`config.mk`:
```
export PLATFORM = ihp-sg13g2
export DESIGN_NAME = wb_arbiter
export DESIGN_NICKNAME = d
export VERILOG_FILES = /design/src/rtl/wb_arbiter_pkg.sv /design/src/rtl/wb_fifo.sv /design/src/rtl/wb_arbiter.sv
export SDC_FILE = /design/constraint.sdc
export NUM_CORES = 1
export LEC_CHECK = 0
export BUFFER_PORTS_ARGS = -buffer_cell sg13g2_buf_2
export CORE_AREA = 18 18 209 174
export CTS_CLUSTER_DIAMETER = 60
export DETAILED_ROUTE_END_ITERATION = 6
export DIE_AREA = 0 0 227 192
export GPL_TIMING_DRIVEN = 0
export SLEW_MARGIN = 40
export SYNTH_ARGS = -nofsm -noshare
export SYNTH_HDL_FRONTEND = slang
export SYNTH_HIERARCHICAL = 1
export SYNTH_SLANG_ARGS = --single-unit
export TNS_END_PERCENT = 20
```
`constraint.sdc`:
```
create_clock -name clk_50MHz -period 2.1 [get_ports clk_50MHz]
set_input_delay 0 -clock clk_50MHz [delete_from_list [all_inputs] [get_ports clk_50MHz]]
set_output_delay 0 -clock clk_50MHz [all_outputs]
set_load 0.02 [all_outputs]
```
`src/rtl/wb_arbiter_pkg.sv`:
```
// rtl/wb_arbiter_pkg.sv - shared widths, register-op encodings and queue entry layout
package wb_arbiter_pkg;

    localparam int DATA_BUS     = 16;
    localparam int REG_ADDR_BUS = 3;
    localparam int REG_OP_BUS   = 3;
    localparam int FIFO_DEPTH   = 4;
    localparam int ENTRY_W      = REG_OP_BUS + REG_ADDR_BUS + DATA_BUS;

    typedef enum logic [REG_OP_BUS-1:0] {
        REG_OP_NOP = 3'd0,
        REG_OP_REG = 3'd1,
        REG_OP_T   = 3'd2,
        REG_OP_SP  = 3'd3,
        REG_OP_IH  = 3'd4,
        REG_OP_RA  = 3'd5
    } reg_op_e;

    typedef struct packed {
        logic [REG_OP_BUS-1:0]   op;
        logic [REG_ADDR_BUS-1:0] addr;
        logic [DATA_BUS-1:0]     data;
    } wb_entry_t;

endpackage

```
`src/rtl/wb_fifo.sv`:
```
// rtl/wb_fifo.sv - 4-entry dual-push single-pop FIFO exposing every slot
module wb_fifo
    import wb_arbiter_pkg::*;
(
    input  logic                          clk_50MHz,
    input  logic                          rst,
    input  logic                          push_a,
    input  logic [ENTRY_W-1:0]            data_a,
    input  logic                          push_b,
    input  logic [ENTRY_W-1:0]            data_b,
    input  logic                          pop,
    output logic [ENTRY_W-1:0]            head,
    output logic [FIFO_DEPTH*ENTRY_W-1:0] entries,
    output logic [FIFO_DEPTH-1:0]         entry_valid,
    output logic [2:0]                    level
);

    logic [ENTRY_W-1:0] mem_q [FIFO_DEPTH];
    logic [1:0]         rd_ptr;
    logic [1:0]         wr_ptr;
    logic [1:0]         wr_next;
    logic [2:0]         level_q;
    logic               pop_ok;

    assign wr_next = wr_ptr + 2'd1;
    assign pop_ok  = pop && (level_q != 3'd0);
    assign head    = mem_q[rd_ptr];
    assign level   = level_q;

    // push_a is the older request, so it always lands in the lower slot
    always_ff @(posedge clk_50MHz or negedge rst) begin
        if (!rst) begin
            for (int i = 0; i < FIFO_DEPTH; i++) mem_q[i] <= '0;
            rd_ptr  <= 2'd0;
            wr_ptr  <= 2'd0;
            level_q <= 3'd0;
        end else begin
            if (push_a) mem_q[wr_ptr] <= data_a;
            if (push_b) mem_q[push_a ? wr_next : wr_ptr] <= data_b;
            wr_ptr  <= wr_ptr + 2'(push_a) + 2'(push_b);
            if (pop_ok) rd_ptr <= rd_ptr + 2'd1;
            level_q <= level_q + 3'(push_a) + 3'(push_b) - 3'(pop_ok);
        end
    end

    always_comb begin
        entries     = '0;
        entry_valid = '0;
        for (int i = 0; i < FIFO_DEPTH; i++) begin
            logic [1:0] offset;
            offset = 2'(i) - rd_ptr;
            entries[i*ENTRY_W +: ENTRY_W] = mem_q[i];
            entry_valid[i] = ({1'b0, offset} < level_q);
        end
    end

endmodule

```
`src/rtl/wb_arbiter.sv`:
```
// rtl/wb_arbiter.sv - merges ALU and load write-backs into one register-file write port
module wb_arbiter
    import wb_arbiter_pkg::*;
(
    input  logic        clk_50MHz,
    input  logic        rst,
    input  logic        alu_valid,
    output logic        alu_ready,
    input  logic [2:0]  alu_op,
    input  logic [2:0]  alu_addr,
    input  logic [15:0] alu_data,
    input  logic        mem_valid,
    output logic        mem_ready,
    input  logic [2:0]  mem_op,
    input  logic [2:0]  mem_addr,
    input  logic [15:0] mem_data,
    output logic [2:0]  reg_op,
    output logic [2:0]  wb_addr,
    output logic [15:0] wb_data,
    input  logic [2:0]  A_addr,
    input  logic [2:0]  B_addr,
    output logic        A_busy,
    output logic        B_busy,
    output logic        T_busy,
    output logic        SP_busy,
    output logic        IH_busy,
    output logic        RA_busy,
    output logic [2:0]  level
);

    logic                          alu_acc;
    logic                          mem_acc;
    logic                          pop;
    logic [ENTRY_W-1:0]            head;
    logic [FIFO_DEPTH*ENTRY_W-1:0] entries;
    logic [FIFO_DEPTH-1:0]         entry_valid;

    // Two free slots guarantee both sources can push together without overflow
    assign alu_ready = (level <= 3'd2);
    assign mem_ready = (level <= 3'd2);
    assign alu_acc   = alu_valid && alu_ready && (alu_op != REG_OP_NOP);
    assign mem_acc   = mem_valid && mem_ready && (mem_op != REG_OP_NOP);
    assign pop       = (level != 3'd0);

    wb_fifo u_fifo (
        .clk_50MHz   (clk_50MHz),
        .rst         (rst),
        .push_a      (mem_acc),
        .data_a      ({mem_op, mem_addr, mem_data}),
        .push_b      (alu_acc),
        .data_b      ({alu_op, alu_addr, alu_data}),
        .pop         (pop),
        .head        (head),
        .entries     (entries),
        .entry_valid (entry_valid),
        .level       (level)
    );

    always_ff @(posedge clk_50MHz or negedge rst) begin
        if (!rst) begin
            reg_op  <= REG_OP_NOP;
            wb_addr <= '0;
            wb_data <= '0;
        end else if (pop) begin
            {reg_op, wb_addr, wb_data} <= head;
        end else begin
            reg_op  <= REG_OP_NOP;
            wb_addr <= '0;
            wb_data <= '0;
        end
    end

    // The output stage is committed before the next read, so only queued entries count
    always_comb begin
        wb_entry_t e;
        A_busy  = 1'b0;
        B_busy  = 1'b0;
        T_busy  = 1'b0;
        SP_busy = 1'b0;
        IH_busy = 1'b0;
        RA_busy = 1'b0;
        for (int i = 0; i < FIFO_DEPTH; i++) begin
            e = entries[i*ENTRY_W +: ENTRY_W];
            if (entry_valid[i]) begin
                if (e.op == REG_OP_REG && e.addr == A_addr) A_busy = 1'b1;
                if (e.op == REG_OP_REG && e.addr == B_addr) B_busy = 1'b1;
                if (e.op == REG_OP_T)  T_busy  = 1'b1;
                if (e.op == REG_OP_SP) SP_busy = 1'b1;
                if (e.op == REG_OP_IH) IH_busy = 1'b1;
                if (e.op == REG_OP_RA) RA_busy = 1'b1;
            end
        end
    end

endmodule

```
==> metrics.txt, run 1 <==
number of distinct library cells after synthesis=31; Crit-path slowest cell=dlygate4sd3_1; Reg clk slew, reported paths=approximately 0.03 ns; TritonCTS clock tree=built; Total GRT Usage=0.0965; Final Power=between 0.01 and 0.015 W; cell count after synthesis=677; Starting Density=0.400; signal arrival time at the worst endpoint=2.21 ns; slew at the pin with the worst max-slew slack=approximately 0.44 ns; fillers=1624; routed via count=6168; DR DRC count=0; Worst setup EP type=register; switch share=0.271; max-slew violation count=0; Psw=0.00327 W; GRT overflow=0; Area growth syn-to-layout=33.0%; PortBufs=86; Clk Latency, worst-skew pair=0.37 ns; Yosys top cell area share=0.486; Root Driver=buf_8; pwr dens=768 mW/mm²; Syn Nets=roughly 730; Rows=41; pins over their fanout limit=1; Syn Area/Cell=~17 µm²; Worst Hold Class=input pin to asynchronous set/reset pin; slowest stage delay, CP=about 0.37 ns; TritonCTS buffer count=49; routability cong.=around 0.49; dominant cell type by area after synthesis=dfrbpq_1; Setup TNS=0 ns; most frequent cell after synthesis=dfrbpq_1; y dimension of the die=192 µm; failing checks=max-fanout violations; Period Utilization, post-route=0.938; post-synthesis sequential area ratio=0.486; hpwl dp=23100 µm; final setup violation count=0; Top cell by count, worst path=buf_1; htree depth=5; Yosys reg bits=117; largest net degree at the start of global routing=17; Clk network pwr share=0.265; sequential share of power=0.401; die width=227 µm; crit path time final=around 2.0 ns; full die area=0.0436 mm²; Slew HR=0.823; Crit Path Class=register to register; DRT Wirelength=approximately 32000 µm; vias in the first global route=between 6000 and 7000; Max Clk Rate=508 MHz; Int Power=roughly 0.009 W; Critical Path RT=2.34 ns; core box area=~0.030 mm²; Sink Count=117; Yosys warnings=4; critical path, cell by cell=a21oi_2, and3_2, nor2b_2, and2_1, buf_1, buf_1, buf_1, nand2_1, nand3_1, dlygate4sd3_1; IO Pins=87; most frequent cells after synthesis=117 x dfrbpq_1, 93 x nand2_1, 70 x a22oi_1, 55 x inv_1, 54 x o21ai_1; initial antenna violation count=0; status=finished, violations left; Pre-antenna DRT Iters=5; CTS max path bufs=3; DRT antenna net count=0; Well Taps=0; DR vias/cell=6.49; synth top area cells=dfrbpq_1 49%, mux4_1 7.1%, a22oi_1 6.4%; Final Hold Viols=0; worst vdd ir=30.4 mV; Main synth FF type=dfrbpq_1; worst-path fanout max=8; mapped cell area=around 0.012 mm²; Worst Clk Skew=a little over 0.01 ns; Leak Pwr=997 nW; DR iter-0 viols=409; Inserted Diodes=0; Comb pwr share=0.334; WL per Instance=33.3 µm; Final #Nets=995; global-route wire length before repair=46400 µm; Max-Cap Viols=0; CP startpoint kind=register; share of layout cells above drive strength 1=0.205
-- cell type report --
cell class	count	area (µm²)	area share
Clock inverter	11	59.9	0.00381
Buffer	55	815	0.0519
Clock buffer	49	1500	0.0958
Inverter	55	299	0.0191
Timing Repair Buffer	213	2320	0.148
Multi-Input combinational cell	450	4970	0.317
Sequential cell	117	5730	0.365
-- cell families after synthesis --
group,synth area share
DFF,0.486
AOI/OAI and AO/OA,0.116
muxes,0.0710
xor gates and xnor gates,0.0381
and+or+nand+nor,0.195
buffers and inverters,0.0944
-- state kept, by name (all words and copies together) (netlist names) --
signal and flops:
u_fifo/level 3, wb_addr 3, u_fifo/wr_ptr 2, wb_data 16, u_fifo/rd_ptr 2, u_fifo/entries 88, reg_op 3
-- through the flow --
| step | util | cells | instance area (µm²) | setup slack [ns] | hold slack, ns |
|---|---|---|---|---|---|
| floorplan | - | 677 | 11800 | 0.600 | 0.0970 |
| detailed placement | 0.441 | 823 | 13000 | -0.0336 | 0.211 |
| global placement | 0.426 | 763 | 12600 | 0.338 | 0.204 |
| global route | 0.532 | 950 | 15700 | -0.0237 | 0.0773 |
| CTS | 0.530 | 947 | 15600 | 0.000619 | 0.0723 |
| finish | 0.532 | 950 | 15700 | 0.131 | 0.0693 |
-- per-layer routing --
layer | vias to the layer above | GRT usage | wire length, µm
Metal5 | - | 0 | 85
Metal4 | 9 | 0.00377 | 1440
Metal3 | 241 | 0.164 | 15000
Metal2 | 2905 | 0.225 | 15100
Metal1 | 3013 | - | -
-- final timing paths --
check / depth (start not counted) / slack [ns] / to / from
setup reg to reg: 10 / 0.13 / u_fifo/entries[45]$_DFF_PN0_ / u_fifo/level[1]$_DFF_PN0_
max in group asynchronous: 4 / 1.45 / u_fifo/entries[74]$_DFF_PN0_ / rst
hold reg to reg: 2 / 0.28 / u_fifo/entries[80]$_DFF_PN0_ / u_fifo/entries[80]$_DFF_PN0_
setup / recovery: 10 / 0.13 / u_fifo/entries[45]$_DFF_PN0_ / u_fifo/level[1]$_DFF_PN0_
min in group clk_50MHz: 6 / 0.13 / u_fifo/entries[72]$_DFF_PN0_ / alu_valid
hold / removal: 2 / 0.07 / u_fifo/entries[46]$_DFF_PN0_ / rst
-- critical path: cells and delay by family (launching register included) --
| family | cells | cell delay, ns |
|---|---|---|
| AOI/OAI and AO/OA | 1 | 0.12 |
| and+or+nand+nor | 5 | 0.63 |
| DFF | 1 | 0.21 |
| buffers and inverters | 4 | 0.88 |
-- cells in the final DEF, fill, tap and decap left out, drive strengths merged --
master / Yosys / final
xnor2: 30 / 30
a21oi: 6 / 6
nor2b: 34 / 34
nand3b: 3 / 3
a21o: 3 / 3
inv: 55 / 66
a221oi: 2 / 2
nand4: 17 / 17
nor2: 7 / 7
dlygate4sd3: 0 / 64
and2: 8 / 8
nand2b: 7 / 7
xor2: 1 / 1
dfrbpq: 117 / 117
mux4: 22 / 22
and3: 5 / 5
nor3: 5 / 5
or2: 26 / 26
o21ai: 54 / 54
or3: 3 / 3
buf: 55 / 253
nand3: 53 / 53
nand2: 93 / 93
and4: 1 / 1
a22oi: 70 / 70
-- repair_timing --
action | 4_1_cts | 5_1_grt
hold buffers | 64 | 0
hold endpoints to repair | 88 | 0
setup endpoints to repair | 6 | 30
setup buffers | 0 | 3
gates resized for setup | 4 | 10
pin swaps | 0 | 2
-- power groups by stage --
stage,clock network (W),registers (W),logic [W]
finish,0.00320,0.00484,0.00402
global route,0.00332,0.00490,0.00433
CTS,0.00320,0.00482,0.00396
detailed placement,0,0.00484,0.00362
global placement,0,0.00483,0.00343
floorplan,0,0.00481,0.00247
No activity file was read; power rests on OpenSTA's default activity.
==> run 2, diff against run 1 <==
Settings changed: BUFFER_PORTS_ARGS -buffer_cell sg13g2_buf_2 to not set, CORE_AREA 18 18 209 174 to 18 18 203 169, DIE_AREA 0 0 227 192 to 0 0 221 187, DONT_BUFFER_PORTS set to 1, GPL_ROUTABILITY_DRIVEN set to 0.
==> run 2 against run 1 <==
  * Core utilization is 0.64 points higher
  * Register-to-register slack hardly changed
  * The run still ends with max-fanout violations unresolved
  * Clock power hardly changed
  * First-iteration DRC count is 3.4% lower
==> metrics.txt, run 2 (synthesis results as in run 1) <==
status=finished, violations left (unchanged); failing checks=max-fanout violations (unchanged); core box area=0.0272 mm² (was 0.0295 mm²); Starting Density=0.434 (was 0.400); die width=221 µm (was 227 µm); Max Clk Rate=507 MHz (was 508 MHz); Root Driver=buf_8 (unchanged); switch share=0.275 (was 0.271); share of layout cells above drive strength 1=0.136 (was 0.205); Worst setup EP type=register (unchanged); IO Pins=87 (unchanged); Post-DP Area=0.0121 mm² (was 0.0130 mm²); DR DRC count=0 (unchanged); max reg flops=88 (unchanged); Period Utilization, post-route=0.938 (about the same); Pre-antenna DRT Iters=4 (was 5); Clk Latency, worst-skew pair=0.37 ns (about the same); Crit Path Class=register to register (unchanged); max-slew violation count=0 (unchanged); Slew HR=0.808 (was 0.823); htree depth=5 (unchanged); Setup TNS=0 ns (unchanged); global-route wire length before repair=45400 µm (was 46400 µm); Max-Cap Viols=0 (unchanged); Rows=39 (was 41); CTS max path bufs=3 (unchanged); Clk network pwr share=0.273 (was 0.265); PortBufs=0 (was 86); slew at the pin with the worst max-slew slack=0.481 ns (was 0.443 ns); most frequent cells in the layout=116 x dfrbpq_1, 92 x nand2_1, 70 x a22oi_1 (was 117 x dfrbpq_1, 112 x buf_2, 93 x nand2_1); signal arrival time at the worst endpoint=2.22 ns (was 2.21 ns); Critical Path RT=2.34 ns (about the same); Seq. cell area=0.00573 mm² (about the same); routed via count=5803 (was 6168); DR vias/cell=6.97 (was 6.49); Comb pwr share=0.303 (was 0.334); DR iter-0 viols=395 (was 409); reg2reg setup slack=0.13 ns (about the same); Worst Hold Class=input pin to register (was input pin to asynchronous set/reset pin); initial antenna violation count=0 (unchanged); crit path time final=1.97 ns (about the same); Metal4 Wirelength=1280 µm (was 1440 µm); worst vdd ir=12.0 mV (was 30.4 mV); R2R Path End=u_fifo/entries[81]$_DFF_PN0_ (was u_fifo/entries[45]$_DFF_PN0_); WL Metal2=14700 µm (was 15100 µm); y dimension of the die=187 µm (was 192 µm); WL per Instance=37.4 µm (was 33.3 µm); HP Start=alu_valid; vias in the first global route=5808 (was 6236); DRT antenna net count=0 (unchanged); Area growth syn-to-layout=23.8% (was 33.0%); GRT overflow=0 (unchanged); TritonCTS clock tree=built (unchanged); Critical R2R Launch=u_fifo/level[2]$_DFF_PN0_ (was u_fifo/level[1]$_DFF_PN0_); worst-path fanout max=8 (unchanged); commonest non-fill, non-tap cell in the layout=dfrbpq_1 (unchanged); post-layout instance area=0.0146 mm² (was 0.0157 mm²); Sink Count=117 (unchanged); Inserted Diodes=0 (unchanged); sequential share of power=0.424 (was 0.401); fillers=1429 (was 1624); Leak Pwr=912 nW (was 997 nW); CP startpoint kind=register (unchanged); TritonCTS buffer count=49 (unchanged); hpwl dp=22300 µm (was 23100 µm); final setup violation count=0 (unchanged); Int Power=0.00848 W (was 0.00879 W); multi-input logic area=0.00498 mm² (was 0.00497 mm²); DRT Wirelength=31100 µm (was 31600 µm); Well Taps=0 (unchanged); largest net degree at the start of global routing=118 (was 17); WHS Path Cells=5; FF-to-FF path depth=10 (unchanged); Total GRT Usage=0.100 (was 0.0965); full die area=0.0413 mm² (was 0.0436 mm²); Reg clk slew, reported paths=0.02 ns (was 0.03 ns); Worst Clk Skew=0.00630 ns (was 0.0101 ns); Final #Nets=877 (was 995); Psw=0.00322 W (was 0.00327 W); Hold Path Sink=u_fifo/entries[86]$_DFF_PN0_; Metal3 wire length=15100 µm (was 15000 µm); pins over their fanout limit=2 (was 1); Final Hold Viols=0 (unchanged); pwr dens=800 mW/mm² (was 768 mW/mm²)
run 2: worst max path at each step:
stage | from | end | slack [ns]
floorplan | u_fifo/level[1]$_DFF_PN0_ | u_fifo/entries[23]$_DFF_PN0_ | 0.60
global placement | u_fifo/level[1]$_DFF_PN0_ | u_fifo/entries[52]$_DFF_PN0_ | 0.34
detailed placement | u_fifo/level[1]$_DFF_PN0_ | u_fifo/entries[25]$_DFF_PN0_ | -0.1
CTS | u_fifo/level[1]$_DFF_PN0_ | u_fifo/entries[81]$_DFF_PN0_ | 0.02
global route | u_fifo/level[1]$_DFF_PN0_ | B_busy | -0.03
finish | u_fifo/level[2]$_DFF_PN0_ | u_fifo/entries[81]$_DFF_PN0_ | 0.13
run 2: worst max-delay path, cell delays in order, from the launching register on:
cell,delay [ns]
dfrbpq_1,0.25
a21oi_2,0.19
and3_2,0.23
buf_16,0.09
buf_2,0.12
xor2_1,0.20
and3_2,0.22
buf_8,0.09
a22oi_1,0.05
nand2_1,0.05
dlygate4sd3_1,0.36
run 2: timing repair:
item,4_1_cts,5_1_grt
setup endpoints to repair,38,35
hold endpoints to repair,205,117
setup buffers,0,2
hold buffers,50,2
resized for setup,6,11
pin swaps,0,7
run 2: power by group through the flow:
stage	registers (W)	clock network, W	logic (W)
floorplan	0.00481	0	0.00247
global placement	0.00494	0	0.00303
detailed placement	0.00497	0	0.00327
CTS	0.00495	0.00319	0.00345
global route	0.00503	0.00331	0.00383
finish	0.00496	0.00319	0.00355
run 2: routing by layer:
metal   GRT usage  part of all wire  vias up
Metal4    0.00174             0.041        6
Metal5          0            0.0018        -
Metal3      0.175              0.49      226
Metal2      0.231              0.47     2797
Metal1          -                 -     2774
run 2: area by class of cell:
type,count,share of cell area
inverter,55,0.0205
timing repair buffer,95,0.0835
sequential,117,0.392
buffer,55,0.0559
clock buffer,49,0.103
multi-input combinational,450,0.341
clock inverter,11,0.00410
run 2: through the flow:
| step | std cells | util | setup slack (ns) | hold slack (ns) | total power, W |
|---|---|---|---|---|---|
| 2_1_floorplan | 677 | - | 0.600 | 0.0970 | 0.00728 |
| 3_3_place_gp | 677 | 0.434 | 0.340 | 0.119 | 0.00797 |
| 3_5_place_dp | 718 | 0.445 | -0.0971 | 0.119 | 0.00823 |
| 4_1_cts | 828 | 0.534 | 0.0188 | -0.255 | 0.0116 |
| 5_1_grt | 832 | 0.538 | -0.0263 | 0.0723 | 0.0122 |
| 6_report | 832 | 0.538 | 0.130 | 0.0763 | 0.0117 |
==> run 3, diff against run 2 <==
Settings changed: GPL_TIMING_DRIVEN 0 to 1.
==> run 3 against run 2 <==
  * The flow still finishes with violations (max-fanout violations)
  * Worst hold slack worse by 0.055 ns
  * Die area unchanged
  * Critical path depth unchanged
  * Critical path type unchanged
  * Critical endpoint is now u_fifo/entries[61]$_DFF_PN0_
  * Largest power group unchanged
  * Highest routed layer is now Metal4
==> metrics.txt, run 3 (synthesis results as in run 1) <==
status=finished, violations left (unchanged); failing checks=max-fanout violations (unchanged); grt Metal2 use=0.209 (was 0.231); Worst Hold Class=input pin to register (unchanged); IO Pins=87 (unchanged); Final #Nets=846 (was 877); Setup TNS=0 ns (unchanged); final setup violation count=0 (unchanged); Worst setup EP type=register (unchanged); multi-input logic area=0.00496 mm² (was 0.00498 mm²); DRT Wirelength=26500 µm (was 31100 µm); Slew HR=0.821 (was 0.808); Critical Path RT=2.34 ns (about the same); share of the core filled with cells=0.516 (was 0.538); die width=221 µm (unchanged); GRT overflow=0 (unchanged); post-layout instance area=0.0140 mm² (was 0.0146 mm²); Max-Cap Viols=0 (unchanged); Metal4 Wirelength=783 µm (was 1280 µm); Root Driver=buf_8 (unchanged); largest net degree at the start of global routing=118 (unchanged); Crit-path slowest cell=dlygate4sd3_1 (unchanged); worst-path fanout max=8 (unchanged); DR DRC count=0 (unchanged); RSZ-0062 raised after global routing=no; WL Metal2=13600 µm (was 14700 µm); Worst Clk Skew=0.00444 ns (was 0.00630 ns); Pre-antenna DRT Iters=5 (was 4); worst vdd ir=15.5 mV (was 12.0 mV); Layout Cells excl Fill=804 (was 832); global-route wire length before repair=40400 µm (was 45400 µm); CP delay by family, top=buffers and inverters (unchanged); Period Utilization, post-route=0.923 (was 0.938); PortBufs=0 (unchanged); Metal3 Track Usage GR=0.141 (was 0.175); Placed Instances=681 (was 718); pwr dens=800 mW/mm² (about the same); most frequent cells in the layout=117 x dfrbpq_1, 92 x nand2_1, 70 x a22oi_1 (was 116 x dfrbpq_1, 92 x nand2_1, 70 x a22oi_1); fillers=1477 (was 1429); crit path time final=1.94 ns (was 1.97 ns); DR vias/cell=6.79 (was 6.97); full die area=0.0413 mm² (unchanged); Hold Path Sink=u_fifo/wr_ptr[1]$_DFF_PN0_ (was u_fifo/entries[86]$_DFF_PN0_); Area growth syn-to-layout=18.8% (was 23.8%); share of layout cells above drive strength 1=0.0774 (was 0.136); htree depth=5 (unchanged); signal arrival time at the worst endpoint=2.18 ns (was 2.22 ns); Metal4 Track Usage GR=0.000217 (was 0.00174); pins over their fanout limit=2 (unchanged); CTS max path bufs=3 (unchanged); y dimension of the die=187 µm (unchanged); slowest stage delay, CP=0.39 ns (was 0.36 ns); FF-to-FF path depth=10 (unchanged); Total GRT Usage=0.0857 (was 0.100); CP bufs+invs=4 (unchanged); reg2reg setup slack=0.16 ns (was 0.13 ns); Top Usage Layer GRT=Metal2 (unchanged); R2R Path End=u_fifo/entries[61]$_DFF_PN0_ (was u_fifo/entries[81]$_DFF_PN0_); Crit Path Class=register to register (unchanged); Well Taps=0 (unchanged); Seq. cell area=0.00573 mm² (about the same); core box area=0.0272 mm² (unchanged); Max Clk Rate=516 MHz (was 507 MHz); Critical R2R Launch=u_fifo/level[0]$_DFF_PN0_ (was u_fifo/level[2]$_DFF_PN0_); Rows=39 (unchanged); Metal3 wire length=12100 µm (was 15100 µm); commonest non-fill, non-tap cell in the layout=dfrbpq_1 (unchanged); CP startpoint kind=register (unchanged); Starting Density=0.434 (unchanged); Clk Latency, worst-skew pair=0.37 ns (about the same); Sink Count=117 (unchanged); Post-DP Area=0.0114 mm² (was 0.0121 mm²); vias in the first global route=5585 (was 5808); Final Hold Viols=0 (unchanged); TritonCTS buffer count=49 (unchanged); max reg flops=88 (unchanged); TritonCTS clock tree=built (unchanged); max-slew violation count=0 (unchanged); DR iter-0 viols=417 (was 395); WHS Path Cells=4 (was 5); slew at the pin with the worst max-slew slack=0.449 ns (was 0.481 ns); Reg clk slew, reported paths=0.02 ns (about the same); HP Start=alu_valid (unchanged); Leak Pwr=932 nW (was 912 nW); routed via count=5460 (was 5803); WL per Instance=33.0 µm (was 37.4 µm); hold_ws=0.0208 ns (was 0.0763 ns); initial antenna violation count=1 (was 0); DRT antenna net count=0 (unchanged); hpwl dp=18400 µm (was 22300 µm); critical path, cell by cell=a21oi_1, and3_1, and2_1, a22oi_1, buf_8, buf_1, buf_1, nand3_1, nand3_1, dlygate4sd3_1 (was a21oi_2, and3_2, buf_16, buf_2, xor2_1, and3_2, buf_8, a22oi_1, nand2_1, dlygate4sd3_1)
-- run 3: changes by cell type in the layout (fill, tap and decap cells not counted), sizes merged --
cell / delta
antennanp: +3
buf: -37
dlygate4sd3: +6
-- run 3: metrics by stage --
step           power, W  worst slack, ns
2_1_floorplan   0.00728            0.600
3_3_place_gp    0.00767            0.433
3_5_place_dp    0.00777            0.308
4_1_cts          0.0112           0.0133
5_1_grt          0.0117           0.0257
6_report         0.0112            0.161
-- run 3: how the worst max path moves through the flow --
stage	startpoint	end	slack [ns]	cells past startpoint
detailed placement	u_fifo/level[0]$_DFF_PN0_	u_fifo/entries[32]$_DFF_PN0_	0.31	8
finish	u_fifo/level[0]$_DFF_PN0_	u_fifo/entries[61]$_DFF_PN0_	0.16	10
global route	u_fifo/level[0]$_DFF_PN0_	u_fifo/entries[61]$_DFF_PN0_	0.03	10
CTS	u_fifo/level[0]$_DFF_PN0_	u_fifo/entries[50]$_DFF_PN0_	0.01	9
floorplan	u_fifo/level[1]$_DFF_PN0_	u_fifo/entries[23]$_DFF_PN0_	0.60	9
global placement	u_fifo/level[0]$_DFF_PN0_	u_fifo/entries[33]$_DFF_PN0_	0.43	8
-- run 3: cell type report --
| cell class | instances | area share |
|---|---|---|
| antenna | 3 | 0.00116 |
| clock buffer | 49 | 0.107 |
| clock inverter | 11 | 0.00427 |
| inverter | 55 | 0.0214 |
| multi-input combinational | 450 | 0.354 |
| sequential | 117 | 0.409 |
| timing repair buffer | 119 | 0.103 |
-- run 3: report_power, final --
group	internal [W]	switching, W	total, W
sequential	0.00442	0.000544	0.00497
clock	0.00227	0.000909	0.00318
combinational	0.00157	0.00151	0.00308
total	0.00826	0.00296	0.0112
-- run 3: repair_timing --
item                                   4_1_cts  5_1_grt
endpoints found under the hold margin      205      117
hold buffers                                56        2
setup endpoints to repair                    0        7
setup buffers                                0        2
gates resized for setup                      0        1
-- run 3: per-layer routing --
metal   vias to the layer above  part of all wire
Metal1                     2712                 -
Metal4                        0             0.030
Metal5                        -                 0
Metal2                     2604              0.51
Metal3                      144              0.46
-- run 3: worst register-to-register path: stages (launching register included) --
cell	delay, ns
dfrbpq_1	0.22
a21oi_1	0.14
and3_1	0.22
and2_1	0.22
a22oi_1	0.14
buf_8	0.11
buf_1	0.09
buf_1	0.13
nand3_1	0.07
nand3_1	0.09
dlygate4sd3_1	0.39
